==> src/rtl/memory_pkg.sv <==
// Shared types and constants for the memory (pairs) board turn logic.
// Latency: none, pure declarations; no backpressure.
package memory_pkg;

  localparam int N_CELLS_DEF = 16;
  localparam int LABEL_W_DEF = 4;

  typedef enum logic [2:0] {
    WAIT1,
    WAIT2,
    SHOW,
    CMP,
    DONE
  } turn_state_t;

  localparam logic [1:0] W_P0  = 2'b00;
  localparam logic [1:0] W_P1  = 2'b01;
  localparam logic [1:0] W_TIE = 2'b10;

  function automatic logic [1:0] decide_winner(input int unsigned s0, input int unsigned s1);
    if (s0 > s1)      return W_P0;
    else if (s1 > s0) return W_P1;
    else              return W_TIE;
  endfunction

endpackage

==> src/rtl/turn_timer.sv <==
// Cycle counter with clear/enable; flags expiry when the count equals limit.
// Latency: expired follows the registered count combinationally; no backpressure.
module turn_timer #(
  parameter int W = 4
) (
  input  logic         clk,
  input  logic         rst,
  input  logic         clr,
  input  logic         en,
  input  logic [W-1:0] limit,
  output logic         expired
);

  logic [W-1:0] count;

  always_ff @(posedge clk or posedge rst) begin
    if (rst)      count <= '0;
    else if (clr) count <= '0;
    else if (en)  count <= count + W'(1);
  end

  assign expired = (count == limit);

endmodule

==> src/rtl/memory_turn_ctrl.sv <==
// Turn sequencer for the memory board: two picks, show delay, compare, scoring, timeout.
// Latency: every output is registered, pulses appear the cycle after the pick; no backpressure, dropped picks are lost.
module memory_turn_ctrl
  import memory_pkg::*;
#(
  parameter int N_CELLS     = N_CELLS_DEF,
  parameter int LABEL_W     = LABEL_W_DEF,
  parameter int IDX_W       = $clog2(N_CELLS),
  parameter int SCORE_W     = $clog2(N_CELLS/2+1),
  parameter int SHOW_CYC    = 4,
  parameter int TIMEOUT_CYC = 15
) (
  input  logic                       clk_Temp,
  input  logic                       rst,
  input  logic                       sel_valid,
  input  logic [IDX_W-1:0]           sel_idx,
  input  logic [N_CELLS*LABEL_W-1:0] labels,
  output logic [N_CELLS-1:0]         select_vec,
  output logic [N_CELLS-1:0]         hide_vec,
  output logic [N_CELLS-1:0]         par_vec,
  output logic                       player,
  output logic [SCORE_W-1:0]         score0,
  output logic [SCORE_W-1:0]         score1,
  output logic                       timeout,
  output logic                       busy,
  output logic                       game_over,
  output logic [1:0]                 winner
);

  localparam int TMR_MAX = (TIMEOUT_CYC > SHOW_CYC) ? TIMEOUT_CYC : SHOW_CYC;
  localparam int TMR_W   = $clog2(TMR_MAX + 1);
  // The pick timer fires on the idle cycle that would take it to TIMEOUT_CYC-1.
  localparam logic [TMR_W-1:0] PICK_LIM = TMR_W'(TIMEOUT_CYC - 2);
  localparam logic [TMR_W-1:0] SHOW_LIM = TMR_W'(SHOW_CYC - 1);
  localparam logic [N_CELLS-1:0] ONE = {{(N_CELLS-1){1'b0}}, 1'b1};

  turn_state_t         state;
  logic [IDX_W-1:0]    idx_a;
  logic [IDX_W-1:0]    idx_b;
  logic                legal;
  logic                tmr_clr;
  logic                tmr_en;
  logic                tmr_exp;
  logic [TMR_W-1:0]    tmr_lim;
  logic [LABEL_W-1:0]  label_a;
  logic [LABEL_W-1:0]  label_b;
  logic [N_CELLS-1:0]  pair_mask;
  logic [N_CELLS-1:0]  par_next;
  logic [SCORE_W-1:0]  score0_inc;
  logic [SCORE_W-1:0]  score1_inc;
  logic [SCORE_W-1:0]  final_s0;
  logic [SCORE_W-1:0]  final_s1;

  assign legal = sel_valid && (int'(sel_idx) < N_CELLS) && !par_vec[sel_idx]
                 && !((state == WAIT2) && (sel_idx == idx_a));

  assign label_a    = labels[idx_a*LABEL_W +: LABEL_W];
  assign label_b    = labels[idx_b*LABEL_W +: LABEL_W];
  assign pair_mask  = (ONE << idx_a) | (ONE << idx_b);
  assign par_next   = par_vec | pair_mask;
  assign score0_inc = score0 + SCORE_W'(1);
  assign score1_inc = score1 + SCORE_W'(1);
  assign final_s0   = player ? score0 : score0_inc;
  assign final_s1   = player ? score1_inc : score1;

  // One timer serves both the per-pick timeout and the SHOW hold.
  always_comb begin
    tmr_clr = 1'b0;
    tmr_en  = 1'b0;
    tmr_lim = (state == SHOW) ? SHOW_LIM : PICK_LIM;
    case (state)
      WAIT1, WAIT2: begin
        if (legal || tmr_exp) tmr_clr = 1'b1;
        else                  tmr_en  = 1'b1;
      end
      SHOW: begin
        if (tmr_exp) tmr_clr = 1'b1;
        else         tmr_en  = 1'b1;
      end
      default: tmr_clr = 1'b1;
    endcase
  end

  turn_timer #(
    .W(TMR_W)
  ) u_timer (
    .clk     (clk_Temp),
    .rst     (rst),
    .clr     (tmr_clr),
    .en      (tmr_en),
    .limit   (tmr_lim),
    .expired (tmr_exp)
  );

  always_ff @(posedge clk_Temp or posedge rst) begin
    if (rst) begin
      state      <= WAIT1;
      idx_a      <= '0;
      idx_b      <= '0;
      select_vec <= '0;
      hide_vec   <= '0;
      par_vec    <= '0;
      player     <= 1'b0;
      score0     <= '0;
      score1     <= '0;
      timeout    <= 1'b0;
      busy       <= 1'b0;
      game_over  <= 1'b0;
      winner     <= W_P0;
    end else begin
      select_vec <= '0;
      hide_vec   <= '0;
      timeout    <= 1'b0;
      case (state)
        WAIT1: begin
          if (legal) begin
            idx_a      <= sel_idx;
            select_vec <= ONE << sel_idx;
            state      <= WAIT2;
          end else if (tmr_exp) begin
            timeout <= 1'b1;
            player  <= ~player;
          end
        end
        WAIT2: begin
          if (legal) begin
            idx_b      <= sel_idx;
            select_vec <= ONE << sel_idx;
            busy       <= 1'b1;
            state      <= SHOW;
          end else if (tmr_exp) begin
            timeout  <= 1'b1;
            hide_vec <= ONE << idx_a;
            player   <= ~player;
            state    <= WAIT1;
          end
        end
        SHOW: begin
          if (tmr_exp) state <= CMP;
        end
        CMP: begin
          busy <= 1'b0;
          if (label_a == label_b) begin
            par_vec <= par_next;
            if (player) score1 <= score1_inc;
            else        score0 <= score0_inc;
            if (&par_next) begin
              game_over <= 1'b1;
              winner    <= decide_winner(32'(final_s0), 32'(final_s1));
              state     <= DONE;
            end else begin
              state <= WAIT1;
            end
          end else begin
            hide_vec <= pair_mask;
            player   <= ~player;
            state    <= WAIT1;
          end
        end
        DONE: ;
        default: state <= WAIT1;
      endcase
    end
  end

endmodule

==> config.mk <==
export PLATFORM = asap7
export DESIGN_NAME = memory_turn_ctrl
export DESIGN_NICKNAME = d
export VERILOG_FILES = /design/src/rtl/memory_pkg.sv /design/src/rtl/turn_timer.sv /design/src/rtl/memory_turn_ctrl.sv
export SDC_FILE = /design/constraint.sdc
export NUM_CORES = 1
export LEC_CHECK = 0
export BUFFER_PORTS_ARGS = -buffer_cell BUFx2_ASAP7_75t_R
export CELL_PAD_IN_SITES_DETAIL_PLACEMENT = 0
export CELL_PAD_IN_SITES_GLOBAL_PLACEMENT = 2
export CORE_AREA = 1.5 1.5 14.1 19.3
export CORNER = TC
export DETAILED_ROUTE_END_ITERATION = 6
export DIE_AREA = 0 0 15.6 20.8
export PLACE_DENSITY_LB_ADDON = 0.1
export SETUP_SLACK_MARGIN = 10.0
export SLEW_MARGIN = 0
export SYNTH_ARGS = -nofsm -noshare
export SYNTH_HDL_FRONTEND = slang
export SYNTH_SLANG_ARGS = --single-unit
==> constraint.sdc <==
# times in ps, capacitances in fF
create_clock -name clk_Temp -period 1020 [get_ports clk_Temp]
set_input_delay 204 -clock clk_Temp [delete_from_list [all_inputs] [get_ports clk_Temp]]
set_output_delay 204 -clock clk_Temp [all_outputs]
set_load 0.5 [all_outputs]
==> Flow_metrics.wiki, run 1 <==
{| class="wikitable"
! Metric !! Value
|-
| Critical path fanouts, max || 29
|-
| Synth Cell Area || 84.68 sq um
|-
| Util after Layout || 45.20%
|-
| Count of mapped cells out of synthesis || 665
|-
| Unrepaired setup endpoints after global routing || false
|-
| Clock-pin slew on the worst setup and hold paths || 24 ps
|-
| Die Footprint || 324.5 sq um
|-
| Clock skew after layout || 5.772 ps
|-
| Overall fraction of global-route tracks in use || 8.469%
|-
| Detailed-routed wire length on M4 || 191 microns
|-
| Fraction of layout cells with a size suffix above 1 || 38.06%
|-
| Detailed placement HPWL || 1.794 mm
|-
| Wl on M2 || 820 microns
|-
| Hold Violations, Final || 0
|-
| HP Class || reg2reg
|-
| Number of gates resized after cts || 0
|-
| Combinational power share || 62.9%
|-
| Global-route wire length before repair || 3.499 mm
|-
| Die width || 15.60 microns
|-
| Initial Utilization || 38.35%
|-
| Required time at the endpoint of the critical path || 1067 ps
|-
| Category of the critical setup timing path || reg2reg
|-
| Number of unique standard cell types used by synthesis || 39
|-
| Overall overflow remaining after global route || 0
|-
| Std cell rows || 65
|-
| Detailed Route Iter0 Violations || 186
|-
| Yosys warning total || 1
|-
| Detailed-routed wire length on M3 || 1.223 mm
|-
| Peak clock frequency supported by timing || 1.638 GHz
|-
| I/O pin count || 133
|-
| Mean post-synth cell area || 0.1273 sq um
|-
| Final min period || 610.5 ps
|-
| Portion of the post-synthesis area used by sequential elements || 34.47%
|-
| Headroom to the max-slew limit || 27.80%
|-
| Cell breakdown of the critical path || INVx1, OA211x2, OA33x2, OA31x2, XNOR2x1, OR5x1, BUFx3, OR3x1, XNOR2x2
|-
| CTS Sinks || 77
|-
| Number of clock buffers inserted by TritonCTS || 9
|-
| Average routed wire per standard cell || 2.370 microns
|-
| Worst hold slack || 55.68 ps
|-
| Top library cells by usage in the layout, fill and taps aside || BUFx2, INVx1, DFFASRHQNx1, TIEHIx1, NAND2x1
|-
| Routed vias/inst || 6.902
|-
| Largest vdd supply drop || 1.055 mV
|-
| Launching element type of the critical path || register
|-
| Internal power contribution || 0.2595 mW
|-
| Placeable core region || 220.8 sq um
|-
| Proportion of power drawn by the clock network || 13.0%
|-
| Final slew viol count || 0
|-
| Final #Nets || 912
|-
| Largest net degree at the start of global routing || 78
|-
| Total via count after detailed routing || 6736
|-
| Count of endpoints failing setup in the final report || 0
|-
| Area grow syn2layout || 17.85%
|-
| Cell family with the largest share of critical-path delay || buffers and inverters
|-
| Status || finished, final reports clean
|-
| Count of input and output buffers || 132
|-
| DRT Pass-1 Iters || 4
|-
| Period utilization || 59.85%
|-
| Setup TNS || 0 ps
|-
| Clock root cell || BUFx4
|-
| CP endpoint kind || register
|-
| Static leakage || 75.10 nW
|-
| Least-Margin Pin Slew || 231.1 ps
|-
| Critical-path cell with the highest stage delay || DFFASRHQNx1
|-
| Number of synthesized register bits || 77
|-
| Vertical die dimension || 20.80 microns
|-
| Number of routed nets with antenna violations || 0
|-
| Final worst setup slack || 409.5 ps
|-
| Max Cap Violations || 0
|-
| Switching component of the power || 0.2219 mW
|-
| Vias in the first global route || 6473
|-
| H-tree levels || 3
|-
| CTS tree || done
|-
| Seq pwr share || 24.1%
|-
| Stage delay of the slowest cell on the critical path || 126 ps
|-
| Quantity of hold-fixing buffers added after cts || 0
|-
| Switching part of the total || 46.08%
|-
| Critical path buffers and inverters || 2
|-
| Insertion delay of the later-clocked pin in the worst-skew pair || 66 ps
|-
| Diodes inserted || 0
|-
| Setup slack after placement || 415.2 ps
|-
| Maximum number of buffers from clock root to sink || 2
|-
| Power density normalized to cell area || 4824 mW/mm^2
|-
| Placer's final routability congestion estimate || 0.5485
|-
| Buffer count from post-CTS setup fixing || 0
|-
| Number of remaining DRC errors || 0
|-
| CP Data Arrival Time || 658 ps
|-
| Most common cell after layout, fill and taps aside || BUFx2
|-
| Wire length reported by the detailed router || 2.313 mm
|}
[registers in the layout, indices dropped and copies added, names as in the netlist, 2 cells and up]
signal	flops
hide_vec	16
par_vec	16
select_vec	16
idx_a	4
idx_b	4
score0	4
score1	4
u_timer.count	4
state	3
winner	2
[cell type report]
type | count | area (sq um)
Timing Repair Buffer | 136 | 9.973
Inverter | 98 | 4.316
Clock buffer | 14 | 1.720
Tie cell | 77 | 3.368
Clock inverter | 2 | 0.1604
Sequential cell | 77 | 29.19
Fill cell | 1236 | 121.0
Tap cell | 130 | 3.791
Multi-Input combinational cell | 442 | 47.28
[logic make-up after synthesis]
logic type / Yosys count / share of synthesized area, %
compound gates: 198 / 27.70
xor+xnor: 23 / 4.390
fa+ha+maj: 2 / 0.3099
buf+inv: 145 / 9.642
flops: 77 / 34.47
other cells: 1 / 0.05165
simple gates: 219 / 23.43
[worst paths after layout]
check | from | to | slack, ps | cells past startpoint
worst max register to register | idx_b[0] | score1[1] | 409 | 9
max in group asynchronous | rst | u_timer.count[0] | 768 | 3
worst min-delay path | game_over | game_over | 56 | 1
worst min register to register | game_over | game_over | 56 | 1
min in group asynchronous | rst | winner[1] | 199 | 3
worst max-delay path | idx_b[0] | score1[1] | 409 | 9
[routing by layer]
layer	vias to the layer above	GRT usage (%)	share of wire, %
M1	2571	-	-
M2	3742	16.74	35
M3	354	19.07	53
M4	69	2.571	8.3
M5	0	2.447	3.3
M6	0	0	0
M7	-	0	0
[synth_stat cells]
library cell | number | area, sq um
OA33x2 | 1 | 0.1458
AO21x2 | 1 | 0.1021
OAI21x1 | 24 | 2.799
OA21x2 | 39 | 3.980
AND3x1 | 45 | 3.937
AOI21x1 | 12 | 1.400
XOR2x2 | 6 | 0.9623
BUFx3 | 12 | 1.050
AND5x1 | 1 | 0.1166
OR2x2 | 10 | 0.8748
AO21x1 | 42 | 3.674
AOI211x1 | 2 | 0.3499
AO32x1 | 6 | 0.6998
AND2x2 | 47 | 4.112
AND4x1 | 24 | 2.449
OR3x1 | 15 | 1.312
NOR3x1 | 1 | 0.1604
NOR2x1 | 14 | 1.225
AO211x2 | 2 | 0.4666
AO22x1 | 6 | 0.7873
XNOR2x1 | 2 | 0.3499
INVx2 | 1 | 0.05832
TIEHIx1 | 1 | 0.04374
OAI22x1 | 1 | 0.1458
AO31x2 | 9 | 2.100
OR4x1 | 12 | 1.225
OA22x2 | 1 | 0.1458
NAND2x1 | 48 | 4.199
INVx1 | 97 | 4.243
BUFx4f | 1 | 0.1166
MAJx2 | 2 | 0.2624
XNOR2x2 | 15 | 2.406
OA31x2 | 1 | 0.2187
OA211x2 | 34 | 3.966
BUFx6f | 3 | 0.4374
OR5x1 | 2 | 0.2333
BUFx2 | 31 | 2.260
DFFASRHQNx1 | 77 | 29.19
AO221x1 | 17 | 2.479
[power by group through the flow]
stage / Clock (mW) / Sequential [mW] / Combinational (mW)
2_1_floorplan: 0 / 0.0964 / 0.292
3_3_place_gp: 0 / 0.118 / 0.301
3_5_place_dp: 0 / 0.118 / 0.302
4_1_cts: 0.0630 / 0.116 / 0.303
5_1_grt: 0.0656 / 0.118 / 0.317
6_report: 0.0626 / 0.116 / 0.303
[stage by stage]
step | cells | power [mW] | instance area, sq um
after floorplan | 741 | 0.3881 | 88.00
after global placement | 960 | 0.4186 | 97.92
after detailed placement | 960 | 0.4206 | 97.92
after CTS | 976 | 0.4821 | 99.80
after global routing | 976 | 0.5004 | 99.80
final | 976 | 0.4815 | 99.80
Note: power is estimated with default switching activity, not from simulation.
==> run 2: changes to the inputs <==
CORE_AREA = 1.5 1.5 14.6 20   (was 1.5 1.5 14.1 19.3)
DIE_AREA = 0 0 16.1 21.5   (was 0 0 15.6 20.8)
clock period = 636 ps   (was 1020 ps; I/O delays follow)
==> run 2 against run 1 <==
Against the previous run: clock skew rose by 0.20 ps; clock power rose by 63%; final cell count rose by 1.8%; worst setup slack got worse by 280 ps; critical path depth fell by 1; first-iteration DRC count fell by 46%.
==> Flow_metrics.wiki, run 2 (synthesis results as in run 1) <==
{| class="wikitable"
! Metric !! Value
|-
| Worst-case register-to-register setup slack || 127 ps (-282 ps)
|-
| Placeable core region || 239.9 sq um (+8.7%)
|-
| Area taken by flip-flops and latches || 29.19 sq um (unchanged)
|-
| Number of clock buffers inserted by TritonCTS || 9 (unchanged)
|-
| Insertion delay of the later-clocked pin in the worst-skew pair || 66 ps (about the same)
|-
| Std cell rows || 68 (+4.6%)
|-
| CTS tree || done
|-
| Final worst setup slack || 127.2 ps (-282.3 ps)
|-
| CP Data Arrival Time || 568 ps (-90 ps)
|-
| Overall fraction of global-route tracks in use || 8.243% (-0.23 points)
|-
| Count of endpoints failing setup in the final report || 0 (unchanged)
|-
| Routed vias/inst || 6.900 (about the same)
|-
| Global-route wire length before repair || 3.611 mm (+3.2%)
|-
| Final slew viol count || 0 (unchanged)
|-
| CTS Sinks || 77 (unchanged)
|-
| Cell family with the largest share of critical-path delay || compound AO/OA/AOI/OAI gates
|-
| Critical path buffers and inverters || 1 (-1)
|-
| Headroom to the max-slew limit || 29.43% (+1.6 points)
|-
| I/O pin count || 133 (unchanged)
|-
| R2R cell count || 8 (-1)
|-
| Number of gates resized after cts || 0 (unchanged)
|-
| Endpoint of the worst hold path || game_over
|-
| Maximum number of buffers from clock root to sink || 2 (unchanged)
|-
| Launching element type of the critical path || register
|-
| Average routed wire per standard cell || 2.407 microns (+1.6%)
|-
| Power density normalized to cell area || 7772 mW/mm^2 (+61%)
|-
| Wire length reported by the detailed router || 2.393 mm (+3.5%)
|-
| Unrepaired setup endpoints after global routing || false
|-
| Critical-path cell with the highest stage delay || OR4x1
|-
| Worst hold slack || 55.71 ps (+0.02760 ps)
|-
| Category of the critical setup timing path || reg2reg
|-
| Fraction of layout cells with a size suffix above 1 || 38.93% (+0.87 points)
|-
| Launching point of the worst reg2reg path || idx_b[0]
|-
| Least-Margin Pin Slew || 225.8 ps (-5.223 ps)
|-
| Clock root cell || BUFx4
|-
| Largest net degree at the start of global routing || 51 (-35%)
|-
| Count of input and output buffers || 132 (unchanged)
|-
| Max Cap Violations || 0 (unchanged)
|-
| Vertical die dimension || 21.50 microns (+3.4%)
|-
| Hold Violations, Final || 0 (unchanged)
|-
| Period utilization || 79.99% (+20 points)
|-
| HP Class || reg2reg
|-
| Stage delay of the slowest cell on the critical path || 84 ps (-42 ps)
|-
| Clock-pin slew on the worst setup and hold paths || 27 ps (+3 ps)
|-
| Clock skew after layout || 5.970 ps (+0.1978 ps)
|-
| Final #Nets || 924 (+1.3%)
|-
| Cell breakdown of the critical path || INVx1, OA211x2, OA21x2, OR4x1, XNOR2x1, OR4x1, AO21x2, OA21x2
|-
| Diodes inserted || 0 (unchanged)
|-
| H-tree levels || 3 (unchanged)
|-
| Required time at the endpoint of the critical path || 695 ps (-372 ps)
|-
| Hold Crit Start || game_over
|-
| Instance area after placement || 99.20 sq um (+1.3%)
|-
| Quantity of hold-fixing buffers added after cts || 0 (unchanged)
|-
| Die width || 16.10 microns (+3.2%)
|-
| Number of cells on the worst hold path || 1 (unchanged)
|-
| # fillers || 1340 (+8.4%)
|-
| Most common cell after layout, fill and taps aside || BUFx2
|-
| Vias in the first global route || 6437 (-0.56%)
|-
| Die Footprint || 346.2 sq um (+6.7%)
|-
| Area taken by multi-input logic gates || 47.28 sq um (unchanged)
|-
| Area grow syn2layout || 19.39%
|-
| Detailed Route Iter0 Violations || 100 (-46%)
|-
| Top library cells by usage in the layout, fill and taps aside || BUFx2, INVx1, DFFASRHQNx1, TIEHIx1, NAND2x1
|-
| Number of remaining DRC errors || 0 (unchanged)
|-
| Placer's final routability congestion estimate || 0.5530 (+0.82%)
|-
| Peak clock frequency supported by timing || 1.966 GHz (+20%)
|-
| Reg2reg end || hide_vec[7]
|-
| Status || finished, final reports clean
|-
| Largest vdd supply drop || 2.253 mV (+110%)
|-
| Final min period || 508.8 ps (-101.7 ps)
|-
| Buffer count from post-CTS setup fixing || 0 (unchanged)
|-
| Biggest regs || hide_vec: 16 flops, par_vec: 16 flops, select_vec: 16 flops
|-
| Overall overflow remaining after global route || 0 (unchanged)
|-
| CP endpoint kind || register
|-
| Setup TNS || 0 ps (unchanged)
|-
| Total chip power || 0.7858 mW (+63%)
|-
| Setup slack after placement || 115.0 ps (-300.2 ps)
|-
| Number of routed nets with antenna violations || 0 (unchanged)
|-
| Static leakage || 76.84 nW (+2.3%)
|-
| Critical path fanouts, max || 20 (-31%)
|-
| DRT Pass-1 Iters || 6 (+2)
|-
| Total via count after detailed routing || 6859 (+1.8%)
|-
| Detailed placement HPWL || 1.915 mm (+6.7%)
|-
| Initial Utilization || 35.29% (-3.1 points)
|-
| Post-Layout Inst Area || 101.1 sq um (+1.3%)
|}
run 2: worst max-delay path by stage:
stage,from,endpoint,slack [ps],depth (start not counted)
floorplan,sel_idx[1],select_vec[15],186,10
global placement,sel_idx[1],idx_a[1],118,9
detailed placement,sel_idx[1],idx_a[1],115,9
CTS,idx_b[0],hide_vec[7],133,9
global route,idx_b[0],hide_vec[4],113,8
finish,idx_b[0],hide_vec[7],127,8
run 2: per-stage QoR:
| step | utilization, % | cells |
|---|---|---|
| 6_report | 42.14 | 994 |
| 5_1_grt | 42.14 | 994 |
| 4_1_cts | 42.14 | 994 |
| 3_5_place_dp | 41.35 | 978 |
| 3_3_place_gp | 41.35 | 978 |
| 2_1_floorplan | - | 741 |
run 2: layout make-up:
type / count / area share [%]
tie: 77 / 3.331
clock buffer: 13 / 1.586
timing repair buffer: 148 / 10.96
tap: 136 / 3.923
multi-input combinational: 442 / 46.77
inverter: 98 / 4.269
sequential: 77 / 28.87
clock inverter: 3 / 0.2884
run 2: metal layers:
layer  GRT usage [%]  wire length, microns  up-vias
M1                 -                     -     2596
M7                 0                     0        -
M2             16.59                   870     3848
M4             2.487                   190       52
M3             18.56                  1267      363
M5             2.113                    65        0
M6                 0                     0        0
run 2: power by group:
part | switching, mW | internal [mW] | total, mW
logic | 0.284 | 0.240 | 0.523
clock network | 0.0522 | 0.0493 | 0.102
registers | 0.0266 | 0.134 | 0.161
total | 0.362 | 0.423 | 0.786
==> run 3: changes to the inputs <==
CORE_AREA = 1.5 1.5 15.2 20.8   (was 1.5 1.5 14.6 20)
DIE_AREA = 0 0 16.7 22.3   (was 0 0 16.1 21.5)
clock period = 410 ps   (was 636 ps; I/O delays follow)
==> run 3 against run 2 <==
Against the previous run: the flow now finishes with violations (negative setup slack); cell area grew 6.7%; fmax grew 20%; worst setup slack lost 140 ps; flip-flop and latch count is the same; largest cell class unchanged.
==> Flow_metrics.wiki, run 3 (synthesis results as in run 1) <==
{| class="wikitable"
! Metric !! Value
|-
| Status || finished, violations left
|-
| Violations in the final reports || negative setup slack
|-
| HP Class || in2async
|-
| CP endpoint kind || register
|-
| Final slew viol count || 0 (unchanged)
|-
| Die Footprint || 372.4 sq um (+7.6%)
|-
| Quantity of hold-fixing buffers added after cts || 0 (unchanged)
|-
| Power density normalized to cell area || 12660 mW/mm^2 (+63%)
|-
| Static leakage || 88.05 nW (+15%)
|-
| Number of remaining DRC errors || 0 (unchanged)
|-
| DRT Pass-1 Iters || 4 (-2)
|-
| Launching element type of the critical path || register
|-
| Final min period || 423.0 ps (-85.78 ps)
|-
| Placer's final routability congestion estimate || 0.5579 (+0.89%)
|-
| CTS tree || done
|-
| Clock root cell || BUFx4
|-
| Maximum number of buffers from clock root to sink || 2 (unchanged)
|-
| Insertion delay of the later-clocked pin in the worst-skew pair || 65 ps (about the same)
|-
| Die width || 16.70 microns (+3.7%)
|-
| Critical-path cell with the highest stage delay || DFFASRHQNx1
|-
| Final #Nets || 985 (+6.6%)
|-
| Cell family with the largest share of critical-path delay || buffers and inverters
|-
| Biggest regs || hide_vec: 16 flops, par_vec: 16 flops, select_vec: 16 flops
|-
| Largest net degree at the start of global routing || 46 (-9.8%)
|-
| CP Data Arrival Time || 470 ps (-98 ps)
|-
| Detailed Route Iter0 Violations || 147 (+47%)
|-
| Detailed placement HPWL || 2.067 mm (+8.0%)
|-
| Initial Utilization || 32.33% (-3.0 points)
|-
| Cell breakdown of the critical path || INVx1, BUFx6f, BUFx4f, AO21x1, AO221x1, AO22x1, XOR2x2, OR5x1, BUFx6f, OR3x1, XNOR2x2
|-
| Clock skew after layout || 4.679 ps (-1.291 ps)
|-
| Instance area after placement || 104.6 sq um (+5.4%)
|-
| Average routed wire per standard cell || 2.430 microns (+0.94%)
|-
| Least-Margin Pin Slew || 147.7 ps (-78.10 ps)
|-
| Top library cells by usage in the layout, fill and taps aside || BUFx2, INVx1, DFFASRHQNx1, TIEHIx1, BUFx3
|-
| Wire length reported by the detailed router || 2.576 mm (+7.6%)
|-
| Number of clock buffers inserted by TritonCTS || 9 (unchanged)
|-
| Placeable core region || 261.9 sq um (+9.2%)
|-
| Overall fraction of global-route tracks in use || 8.172% (-0.071 points)
|-
| Most frequent cell on the critical path || BUFx6f
|-
| Max Cap Violations || 0 (unchanged)
|-
| Global-route wire length before repair || 3.856 mm (+6.8%)
|-
| Post-Layout Inst Area || 107.9 sq um (+6.7%)
|-
| Overall overflow remaining after global route || 0 (unchanged)
|-
| Worst-case register-to-register setup slack || -13 ps (-140 ps)
|-
| Critical path fanouts, max || 10 (-50%)
|-
| Util after Layout || 41.20% (-0.94 points)
|-
| Required time at the endpoint of the critical path || 457 ps (-238 ps)
|-
| Clock-pin slew on the worst setup and hold paths || 25 ps (-2 ps)
|-
| Critical path buffers and inverters || 4 (+3)
|-
| Std cell rows || 71 (+4.4%)
|-
| Unrepaired setup endpoints after global routing || true
|-
| Final worst setup slack || -12.98 ps (-140.2 ps)
|-
| Diodes inserted || 0 (unchanged)
|-
| H-tree levels || 3 (unchanged)
|-
| Category of the critical setup timing path || reg2reg
|-
| Vertical die dimension || 22.30 microns (+3.7%)
|-
| Fraction of layout cells with a size suffix above 1 || 43.03% (+4.1 points)
|-
| Area grow syn2layout || 27.41%
|-
| Count of endpoints failing setup in the final report || 39 (+39)
|-
| Vias in the first global route || 6841 (+6.3%)
|-
| Headroom to the max-slew limit || 53.84% (+24 points)
|-
| Launching point of the worst reg2reg path || idx_a[1]
|-
| Total via count after detailed routing || 7051 (+2.8%)
|-
| Number of routed nets with antenna violations || 0 (unchanged)
|-
| Period utilization || 103.2% (+23 points)
|-
| Routed vias/inst || 6.652 (-3.6%)
|-
| Count of input and output buffers || 132 (unchanged)
|-
| Total chip power || 1.366 mW (+74%)
|-
| Most common cell after layout, fill and taps aside || BUFx2
|-
| Stage delay of the slowest cell on the critical path || 78 ps (-6 ps)
|-
| Hold Violations, Final || 0 (unchanged)
|-
| CTS Sinks || 77 (unchanged)
|-
| Peak clock frequency supported by timing || 2.364 GHz (+20%)
|-
| Worst setup path startpoint || idx_a[1]
|-
| I/O pin count || 133 (unchanged)
|-
| Largest vdd supply drop || 3.499 mV (+55%)
|}
[run 3: layer usage]
| metal | global-route usage, % | vias up | wire (microns) |
|---|---|---|---|
| M1 | - | 2719 | - |
| M2 | 16.07 | 3942 | 925 |
| M3 | 18.78 | 347 | 1407 |
| M4 | 2.419 | 43 | 186 |
| M5 | 1.930 | 0 | 57 |
| M6 | 0 | 0 | 0 |
| M7 | 0 | - | 0 |
[run 3: stage by stage]
stage | TNS [ps] | std cells | worst slack (ps) | hold slack [ps]
2_1_floorplan | 0 | 741 | 7.082 | 53.90
3_3_place_gp | -105.2 | 1031 | -8.241 | 56.28
4_1_cts | -176.2 | 1058 | -15.70 | 45.34
5_1_grt | -470.9 | 1060 | -20.07 | 44.91
6_report | -139.2 | 1060 | -12.98 | 45.35
3_5_place_dp | -255.1 | 1031 | -11.83 | 56.58
[run 3: power by group]
part | internal (mW) | leakage [nW] | switching, mW | total (mW)
logic | 0.491 | 73.0 | 0.491 | 0.982
registers | 0.208 | 13.0 | 0.0321 | 0.240
clock network | 0.0669 | 2.05 | 0.0770 | 0.144
[run 3: worst reg2reg max path, stage by stage, from the launching register on]
cell         delay [ps]
DFFASRHQNx1          78
INVx1                24
BUFx6f               27
BUFx4f               25
AO21x1               27
AO221x1              28
AO22x1               30
XOR2x2               29
OR5x1                50
BUFx6f               23
OR3x1                35
XNOR2x2              31
[run 3: cell type report]
| class | count | area [sq um] |
|---|---|---|
| Fill cell | 1467 | 154.0 |
| Multi-Input combinational cell | 443 | 47.44 |
| Sequential cell | 77 | 29.19 |
| Timing Repair Buffer | 208 | 17.76 |
| Inverter | 98 | 4.316 |
| Tap cell | 142 | 4.141 |
| Tie cell | 77 | 3.368 |
| Clock buffer | 12 | 1.443 |
| Clock inverter | 3 | 0.2333 |
[run 3: final timing paths]
| check | end | cells past startpoint |
|---|---|---|
| worst max-delay path | score1[1] | 11 |
| worst min-delay path | select_vec[3] | 2 |
| worst max register to register | score1[1] | 11 |
| worst min register to register | game_over | 1 |
| max in group asynchronous | hide_vec[1] | 3 |
| min in group clk_Temp | idx_a[0] | 2 |
[run 3: repair_timing]
| action | CTS | global route |
|---|---|---|
| hold endpoints to repair | 0 | 0 |
| setup endpoints to repair | 44 | 45 |
| pin swaps | 6 | 4 |
| cloned | 4 | 0 |
| gates resized for setup | 13 | 3 |
| setup buffers | 8 | 3 |
